[config.mk]
export PLATFORM = asap7
export DESIGN_NAME = wb_port_arbiter
export DESIGN_NICKNAME = d
export VERILOG_FILES = /design/src/rtl/wb_arb_pkg.sv /design/src/rtl/wb_arb_rr_pick.sv /design/src/rtl/wb_port_arbiter.sv
export SDC_FILE = /design/constraint.sdc
export NUM_CORES = 1
export LEC_CHECK = 0
export BUFFER_PORTS_ARGS = -buffer_cell BUFx3_ASAP7_75t_R
export CORE_MARGIN = 2.5
export CORE_UTILIZATION = 28
export CORNER = TC
export CTS_CLUSTER_DIAMETER = 30
export DETAILED_ROUTE_END_ITERATION = 8
export GPL_TIMING_DRIVEN = 0
export PLACE_DENSITY = 0.84
export SYNTH_ARGS = -nofsm -noshare
export SYNTH_HDL_FRONTEND = slang
export SYNTH_SLANG_ARGS = --single-unit
[constraint.sdc]
# times in ps, capacitances in fF
create_clock -name wb_clk -period 220 [get_ports wb_clk]
set_input_delay 11 -clock wb_clk [delete_from_list [all_inputs] [get_ports wb_clk]]
set_output_delay 11 -clock wb_clk [all_outputs]
set_load 0.5 [all_outputs]
[src/rtl/wb_arb_pkg.sv]
// rtl/wb_arb_pkg.sv - shared state encoding and cti constants for wb_port_arbiter
package wb_arb_pkg;

  typedef enum logic [1:0] {
    IDLE = 2'd0,
    BUSY = 2'd1,
    GAP  = 2'd2
  } arb_state_e;

  localparam logic [2:0] CLASSIC = 3'b000;
  localparam logic [2:0] CONST   = 3'b001;
  localparam logic [2:0] INCR    = 3'b010;
  localparam logic [2:0] EOB     = 3'b111;

endpackage

[src/rtl/wb_arb_rr_pick.sv]
// rtl/wb_arb_rr_pick.sv - rotating priority encoder, searches upward from last+1
module wb_arb_rr_pick #(
  parameter int N  = 3,
  parameter int LW = $clog2(N)
) (
  input  logic [N-1:0]  req,
  input  logic [LW-1:0] last,
  output logic [N-1:0]  grant
);

  logic          found;
  logic [LW-1:0] idx;

  always_comb begin
    grant = '0;
    found = 1'b0;
    idx   = '0;
    for (int k = 1; k <= N; k++) begin
      idx = LW'((int'(last) + k) % N);
      if (!found && req[idx]) begin
        grant[idx] = 1'b1;
        found      = 1'b1;
      end
    end
  end

endmodule

[src/rtl/wb_port_arbiter.sv]
// rtl/wb_port_arbiter.sv - round-robin Wishbone port arbiter with one idle cycle between grants
// Optional stall watchdog enabled by WB_ARB_TIMEOUT_EN.
module wb_port_arbiter
  import wb_arb_pkg::*;
#(
  parameter int NR_PORTS = 3,
  parameter int AW       = 30,
  parameter int DW       = 32,
  parameter int TIMEOUT  = 255
) (
  input  logic                     wb_clk,
  input  logic                     wb_rst,
  input  logic [NR_PORTS-1:0]      wbs_cyc_i,
  input  logic [NR_PORTS-1:0]      wbs_stb_i,
  input  logic [NR_PORTS-1:0]      wbs_we_i,
  input  logic [NR_PORTS*AW-1:0]   wbs_adr_i,
  input  logic [NR_PORTS*DW-1:0]   wbs_dat_i,
  input  logic [NR_PORTS*DW/8-1:0] wbs_sel_i,
  input  logic [NR_PORTS*3-1:0]    wbs_cti_i,
  input  logic [NR_PORTS*2-1:0]    wbs_bte_i,
  output logic [DW-1:0]            wbs_dat_o,
  output logic [NR_PORTS-1:0]      wbs_ack_o,
  output logic [NR_PORTS-1:0]      wbs_err_o,
  output logic                     wbm_cyc_o,
  output logic                     wbm_stb_o,
  output logic                     wbm_we_o,
  output logic [AW-1:0]            wbm_adr_o,
  output logic [DW-1:0]            wbm_dat_o,
  output logic [DW/8-1:0]          wbm_sel_o,
  output logic [2:0]               wbm_cti_o,
  output logic [1:0]               wbm_bte_o,
  input  logic [DW-1:0]            wbm_dat_i,
  input  logic                     wbm_ack_i,
  output logic [NR_PORTS-1:0]      grant_o
);

  localparam int LW = $clog2(NR_PORTS);
  localparam int SW = DW / 8;

  arb_state_e          state_q, state_d;
  logic [NR_PORTS-1:0] grant_d, pick;
  logic [LW-1:0]       last_q, last_d, pick_idx;
  logic                release_req, timeout_hit;

  wb_arb_rr_pick #(.N(NR_PORTS), .LW(LW)) u_pick (
    .req   (wbs_cyc_i),
    .last  (last_q),
    .grant (pick)
  );

  always_comb begin
    pick_idx = '0;
    for (int i = 0; i < NR_PORTS; i++)
      if (pick[i]) pick_idx = LW'(i);
  end

  assign release_req = ~|(wbs_cyc_i & grant_o);

`ifdef WB_ARB_TIMEOUT_EN
  localparam int CW = $clog2(TIMEOUT + 1);
  logic [CW-1:0] cnt_q;
  logic          stall;

  assign stall       = (state_q == BUSY) && wbm_stb_o && !wbm_ack_i;
  assign timeout_hit = stall && (cnt_q == CW'(TIMEOUT - 1));
  assign wbs_err_o   = grant_o & {NR_PORTS{timeout_hit}};

  // A new grant is loaded whenever a decision state sees any cyc.
  always_ff @(posedge wb_clk or posedge wb_rst) begin
    if (wb_rst)
      cnt_q <= '0;
    else if (((state_q != BUSY) && |wbs_cyc_i) || wbm_ack_i)
      cnt_q <= '0;
    else if (stall)
      cnt_q <= cnt_q + 1'b1;
  end
`else
  assign timeout_hit = 1'b0;
  assign wbs_err_o   = '0;
`endif

  always_comb begin
    state_d = state_q;
    grant_d = grant_o;
    last_d  = last_q;
    case (state_q)
      IDLE, GAP: begin
        if (|wbs_cyc_i) begin
          grant_d = pick;
          last_d  = pick_idx;
          state_d = BUSY;
        end else begin
          grant_d = '0;
          state_d = IDLE;
        end
      end
      BUSY: begin
        if (release_req || timeout_hit) begin
          grant_d = '0;
          state_d = GAP;
        end
      end
      default: begin
        grant_d = '0;
        state_d = IDLE;
      end
    endcase
  end

  always_ff @(posedge wb_clk or posedge wb_rst) begin
    if (wb_rst) begin
      state_q <= IDLE;
      grant_o <= '0;
      last_q  <= LW'(NR_PORTS - 1);
    end else begin
      state_q <= state_d;
      grant_o <= grant_d;
      last_q  <= last_d;
    end
  end

  // AND-OR mux keeps every wbm_* output at zero while nothing is granted.
  always_comb begin
    wbm_cyc_o = 1'b0;
    wbm_stb_o = 1'b0;
    wbm_we_o  = 1'b0;
    wbm_adr_o = '0;
    wbm_dat_o = '0;
    wbm_sel_o = '0;
    wbm_cti_o = '0;
    wbm_bte_o = '0;
    for (int i = 0; i < NR_PORTS; i++) begin
      wbm_cyc_o = wbm_cyc_o | (wbs_cyc_i[i] & grant_o[i]);
      wbm_stb_o = wbm_stb_o | (wbs_stb_i[i] & grant_o[i]);
      wbm_we_o  = wbm_we_o  | (wbs_we_i[i]  & grant_o[i]);
      wbm_adr_o = wbm_adr_o | (wbs_adr_i[i*AW +: AW] & {AW{grant_o[i]}});
      wbm_dat_o = wbm_dat_o | (wbs_dat_i[i*DW +: DW] & {DW{grant_o[i]}});
      wbm_sel_o = wbm_sel_o | (wbs_sel_i[i*SW +: SW] & {SW{grant_o[i]}});
      wbm_cti_o = wbm_cti_o | (wbs_cti_i[i*3 +: 3]   & {3{grant_o[i]}});
      wbm_bte_o = wbm_bte_o | (wbs_bte_i[i*2 +: 2]   & {2{grant_o[i]}});
    end
  end

  assign wbs_ack_o = {NR_PORTS{wbm_ack_i}} & grant_o;
  assign wbs_dat_o = wbm_dat_i;

endmodule

==> flow_metrics.tcl, run 1 <==
set metrics [dict create \
    gp_congestion 0.5846 \
    synthesis.instances 182 \
    htree_num_levels 1 \
    cap_violations 0 \
    violations "setup timing" \
    grt-ovfl-total 0 \
    clock-root-buffer "BUFx2" \
    hold-worst-slack_ps 4.453 \
    grt_max_degree 11 \
    grt_pass1_vias 4231 \
    ys_types 22 \
    dr_wl_m3_um 755 \
    finalSetupViolations 75 \
    dpl-instance-area_sq_um 55.32 \
    ys_warn_count 1 \
    numCtsBuffers 3 \
    seq_area_frac_synth 0.1118 \
    min_from "wbs_cyc_i[0]" \
    avgSynthCellArea_sq_um 0.1304 \
    max_freq_mhz 4157 \
    endpoint_kind "output pin" \
    reg2reg_setup_slack_ps -10 \
    drt-initial-drc-count 137 \
    dp_hpwl_mm 2.060 \
    finalCritPeriodShare 1.093 \
    clk_pin_slew_worst_paths_ps 15 \
    ys_seq_elements 7 \
    port_buffers 335 \
    skew_ps 2.186 \
    slew_violations 0 \
    synth_flop_cell "DFFASRHQNx1" \
    slowest_delay_ps 63 \
    yosysTopAreaCell "AO222x2" \
    nNetsFinal 801 \
    period_needed_ps 240.6 \
    startpoint "grant_o[0]" \
    cp_top_family "buffers and inverters" \
    path_common_cell "BUFx12f" \
    cp_num_buf_inv 4 \
    insertion_delay_ps 37 \
    start_util 0.2919 \
    wl_m2_um 489 \
    setup.worst_path.start_class "flip-flop" \
    crit_path_top_delay_cell "DFFASRHQNx1" \
    area_delta_synth_final_pct 150.2 \
    power.density_mw_per_mm2 19740 \
    clock_sinks 7 \
    path_cells "INVx2 > BUFx12f > BUFx12f > AO222x2 > BUFx3" \
    rsz0062_at_grt "true" \
    crit_arrival_ps 230 \
    synth_area_leaders "AO222x2 (55%), BUFx2 (19%), DFFASRHQNx1 (11%)" \
    grt_first_pass_wirelength_mm 2.956 \
    num_vias 4393 \
    tritoncts "built" \
    diodes 0 \
    crit_fanout 10 \
    r2r_start "grant_o[0]" \
    peakVddDrop_v 0.005038 \
    dp_slack_ps -6.608 \
    drive_gt1_frac 0.9263 \
    final_cell_area_sq_um 59.38 \
    drt_wl_total_mm 2.255 \
    m4_length_um 527 \
    dieWidth_um 14.21 \
    status "finished, violations left" \
    vias_per_cell 7.213 \
    relSlewSlack 0.8056 \
    min_path_type "in2reg" \
    std_cell_rows 33 \
    grt.total_usage 0.1252 \
    tightest_slew_ps 62.22 \
    die_h_um 14.21 \
    syn_area_sq_um 23.74 \
    cellLeakagePower_uw 0.06613 \
    dieArea_sq_um 201.8 \
    dr.pass1.iters 7 \
    critPathKind "reg2out" \
    required_ps 209 \
    wl_per_cell_um 3.703 \
    finalHoldViolCount 0 \
    pin_count 372 \
    netlist.area_leader.share 0.5455 \
    async_reset_ff_frac 1.000 \
    finalWorstSetupSlack_ps -20.56 \
    drcViolationCount 0 \
    cts.path.max_buffers 2 \
    postRouteAntennaNets 0 \
    core_sq_um 81.31 \
]
## power by group
part	total, uW	internal [uW]	switching, uW	leakage, uW
sequential	64.0	56.6	7.35	0.00114
clock	32.1	18.3	13.8	0.000273
combinational	1080	700	376	0.0647
## final timing paths
check                           endpoint  depth (start not counted)
min in group asynchronous      last_q[0]                          4
min                           grant_o[0]                          2
min reg2reg                   state_q[1]                          1
max reg2reg                   grant_o[1]                          6
max in group asynchronous      last_q[1]                          4
max                        wbm_dat_o[17]                          5
## sequential cells by signal, indices dropped and copies added (netlist names)
signal / flops
state_q: 2
grant_o: 3
last_q: 2
## placed cells by master (no fill, tap or decap)
cell	Yosys	routed
OR3x1	1	1
BUFx4f	0	3
AO21x1	1	1
OAI21x1	3	3
BUFx12f	0	9
AOI21x1	1	1
TIEHIx1	1	7
AND3x1	2	2
INVx2	0	3
AND2x4	1	1
AO22x1	1	1
OA211x2	2	2
AND2x2	4	4
TIELOx1	1	3
NOR2x1	1	1
DFFASRHQNx1	7	7
BUFx6f	2	13
OAI22x1	2	2
BUFx3	0	340
NAND2x1	1	1
BUFx2	62	52
AO222x2	74	74
OA21x2	1	1
MAJx2	1	1
INVx1	9	6
AO32x1	4	4
## synth_stat cells, types with 2 or more instances
library cell and number:
OA211x2 2, INVx1 9, DFFASRHQNx1 7, OAI22x1 2, BUFx6f 2, AO32x1 4, OAI21x1 3, AND3x1 2
AND2x2 4, AO222x2 74, BUFx2 62
## layout make-up
class	instances	area [sq um]
Buffer	64	7.086
Clock buffer	4	0.2916
Fill cell	457	21.93
Inverter	9	0.4374
Multi-Input combinational cell	100	15.79
Sequential cell	7	2.654
Tap cell	66	1.925
Tie cell	10	0.4374
Timing Repair Buffer	349	30.76
## per-layer routing
metal / share of wire / GRT usage
M7: 0 / 0
M6: 0.0018 / 0.001842
M5: 0.21 / 0.1394
M4: 0.23 / 0.1463
M3: 0.33 / 0.1942
M2: 0.22 / 0.1600
## stage by stage
step                cells    util  setup TNS, ps  power [uW]
detailed placement    591  0.6803         -258.0        1020
global placement      591  0.6803         -173.3        1015
floorplan             190       -              0       537.6
finish                609  0.7303          -1288        1172
CTS                   606  0.7199          -1176        1151
global route          609  0.7303          -1796        1222
## kinds of logic (layout without fill, tap and decap cells)
group | count (synthesis) | count (layout) | synth area share
adders and majority gates | 1 | 1 | 0.005528
other | 2 | 10 | 0.003686
and+or+nand+nor | 10 | 10 | 0.03931
buffers and inverters | 73 | 426 | 0.2193
AOI/OAI and AO/OA | 89 | 89 | 0.6204
DFF | 7 | 7 | 0.1118
## what timing repair did
item / CTS / global route
endpoints found under the hold margin: 8 / 0
cloned: 3 / 3
resized for setup: 60 / 13
pin swaps: 10 / 9
setup buffers: 5 / 1
setup endpoints to repair: 75 / 81
hold buffers: 3 / 0
No activity file was read; power rests on OpenSTA's default activity.
==> inputs of run 2 (changes only) <==
--- a/config.mk
+++ b/config.mk
@@ -12,7 +12,9 @@
 export CTS_CLUSTER_DIAMETER = 30
 export DETAILED_ROUTE_END_ITERATION = 8
 export GPL_TIMING_DRIVEN = 0
-export PLACE_DENSITY = 0.84
+export PLACE_DENSITY = 0.85
 export SYNTH_ARGS = -nofsm -noshare
 export SYNTH_HDL_FRONTEND = slang
+export SYNTH_HIERARCHICAL = 1
+export SYNTH_MINIMUM_KEEP_SIZE = 0
 export SYNTH_SLANG_ARGS = --single-unit
==> flow_metrics.tcl, run 2 <==
set metrics [dict create \
    status "finished, violations left" \
    violations "setup timing" \
    slew_violations 0 \
    drive_gt1_frac 0.9271 \
    insertion_delay_ps 38 \
    htree_num_levels 1 \
    numCtsBuffers 3 \
    synth_area_leaders "AO222x2 (55%), BUFx2 (17%), DFFASRHQNx1 (11%)" \
    required_ps 209 \
    wl_m2_um 509 \
    cts.path.max_buffers 2 \
    max_freq_mhz 4251 \
    drt-initial-drc-count 127 \
    instances_no_fill 601 \
    r2r_start "last_q[1]" \
    dieArea_sq_um 199.7 \
    finalCritPeriodShare 1.069 \
    area_delta_synth_final_pct 145.1 \
    ys_seq_elements 7 \
    cellLeakagePower_uw 0.06252 \
    fillers 435 \
    gp_congestion 0.5961 \
    ys_types 23 \
    grt-ovfl-total 0 \
    hold_end "grant_o[0]" \
    finalHoldViolCount 0 \
    seq_area_frac_synth 0.1136 \
    reg2reg_setup_slack_ps 8 \
    diodes 0 \
    wl_per_cell_um 3.770 \
    largest_reg_flops 3 \
    grt_pass1_vias 4069 \
    synth_commonest_cells "AO222x2 (74), BUFx2 (55), INVx1 (8), DFFASRHQNx1 (7)" \
    dr_wl_m3_um 809 \
    synthesis.instances 179 \
    yosysMostFrequentCell "AO222x2" \
    num_vias 4244 \
    finalSetupViolations 73 \
    crit_fanout 10 \
    dp_hpwl_mm 2.088 \
    die_h_um 14.13 \
    peakVddDrop_v 0.004847 \
    final_common_cell "BUFx3" \
    clock-root-buffer "BUFx2" \
    min_path_type "in2reg" \
    tightest_slew_ps 65.81 \
    m4_length_um 512 \
    syn_area_sq_um 23.36 \
    std_cell_rows 33 \
    dp_cells 589 \
    nNetsFinal 793 \
    power.density_mw_per_mm2 18620 \
    setup.worst_path.start_class "flip-flop" \
    final_cell_area_sq_um 57.24 \
    postRouteAntennaNets 0 \
    reg.largest.list "grant_o x3, last_q x2, state_q x2" \
    min_from "wbs_cyc_i[0]" \
    dieWidth_um 14.13 \
    total_power_uw 1066 \
    tritoncts "built" \
    netlist.area_leader.share 0.5543 \
    rsz0062_at_grt "true" \
    grt_max_degree 11 \
    dr.pass1.iters 3 \
    core_sq_um 80.83 \
    port_buffers 336 \
    dpl-instance-area_sq_um 55.02 \
    r2r_end "last_q[0]" \
    relSlewSlack 0.7943 \
    avgSynthCellArea_sq_um 0.1305 \
    layout_common_cells "BUFx3 (344), AO222x2 (74), BUFx2 (47), BUFx6f (16), INVx1 (8)" \
    async_reset_ff_frac 1.000 \
    worstHoldPathCells 3 \
    crit_arrival_ps 224 \
    synth_flop_cell "DFFASRHQNx1" \
    worstRegToRegCells 7 \
    start_util 0.2890 \
    finalWorstSetupSlack_ps -15.27 \
    drcViolationCount 0 \
    vias_per_cell 7.062 \
    yosysTopAreaCell "AO222x2" \
    pin_count 372 \
    skew_ps 2.025 \
    clk_pin_slew_worst_paths_ps 15 \
    clock_sinks 7 \
    endpoint_kind "output pin" \
    cap_violations 0 \
    grt_first_pass_wirelength_mm 2.948 \
    regMostFlops "grant_o" \
    period_needed_ps 235.3 \
    drt_wl_total_mm 2.266 \
    grt.total_usage 0.1264 \
    critPathKind "reg2out" \
    ys_warn_count 33 \
]
-- run 2: worst max-delay path by stage --
stage / startpoint / end / slack, ps / depth (start not counted)
after floorplan: last_q[1] / last_q[0] / 20 / 7
after global placement: grant_o[2] / wbm_dat_o[2] / 11 / 5
after detailed placement: grant_o[1] / wbm_dat_o[18] / 8 / 5
after CTS: grant_o[2] / wbm_dat_o[18] / -14 / 5
after global routing: grant_o[2] / wbm_dat_o[18] / -23 / 5
final: grant_o[2] / wbm_dat_o[18] / -15 / 5
-- run 2: layout make-up --
class | count | area (sq um) | share of cell area
inverters | 13 | 0.6561 | 0.01146
well taps | 66 | 1.925 | 0.03362
clock buffers | 4 | 0.2916 | 0.005094
repair buffers | 345 | 30.27 | 0.5288
multi-input cells | 97 | 15.45 | 0.2700
plain buffers | 59 | 5.555 | 0.09705
tie cells | 10 | 0.4374 | 0.007641
flip-flops and latches | 7 | 2.654 | 0.04636
-- run 2: metrics by stage --
step           setup TNS, ps  hold WS [ps]  utilization  setup slack [ps]
4_1_cts               -719.7         12.69       0.7082            -14.02
3_3_place_gp               0         23.04       0.6807             11.09
6_report              -717.3         12.91       0.7082            -15.27
3_5_place_dp               0         24.74       0.6807             8.350
2_1_floorplan              0         5.180            -             19.69
5_1_grt                -1319         11.13       0.7082            -22.89
-- run 2: metal layers --
| layer | GRT usage | up-vias | part of all wire |
|---|---|---|---|
| M5 | 0.1255 | 0 | 0.19 |
| M7 | 0 | - | 0 |
| M6 | 0 | 0 | 0 |
| M4 | 0.1338 | 261 | 0.23 |
| M2 | 0.1717 | 1965 | 0.22 |
| M1 | - | 1486 | - |
| M3 | 0.2109 | 532 | 0.36 |
-- run 2: cells by family after synthesis --
family,after synthesis,share of synthesized area
DFF,7,0.1136
and+or+nand+nor,9,0.03371
AOI/OAI and AO/OA,88,0.6280
other,2,0.003745
buffers and inverters,73,0.2210
-- run 2: timing repair --
action,in CTS,in global routing
resized for setup,46,2
pin swaps,1,1
setup endpoints to repair,68,75
hold buffers,2,0
setup buffers,6,1
hold endpoints to repair,7,0
-- run 2: critical path, stage by stage (launching register included) --
cell	delay [ps]
DFFASRHQNx1	58
INVx2	16
BUFx6f	24
BUFx6f	22
AO222x2	43
BUFx3	20
-- run 2: power by group --
part           switching [uW]  internal, uW
sequential               7.36          57.8
combinational             344           624
clock                    14.3          18.3
total                     365           700
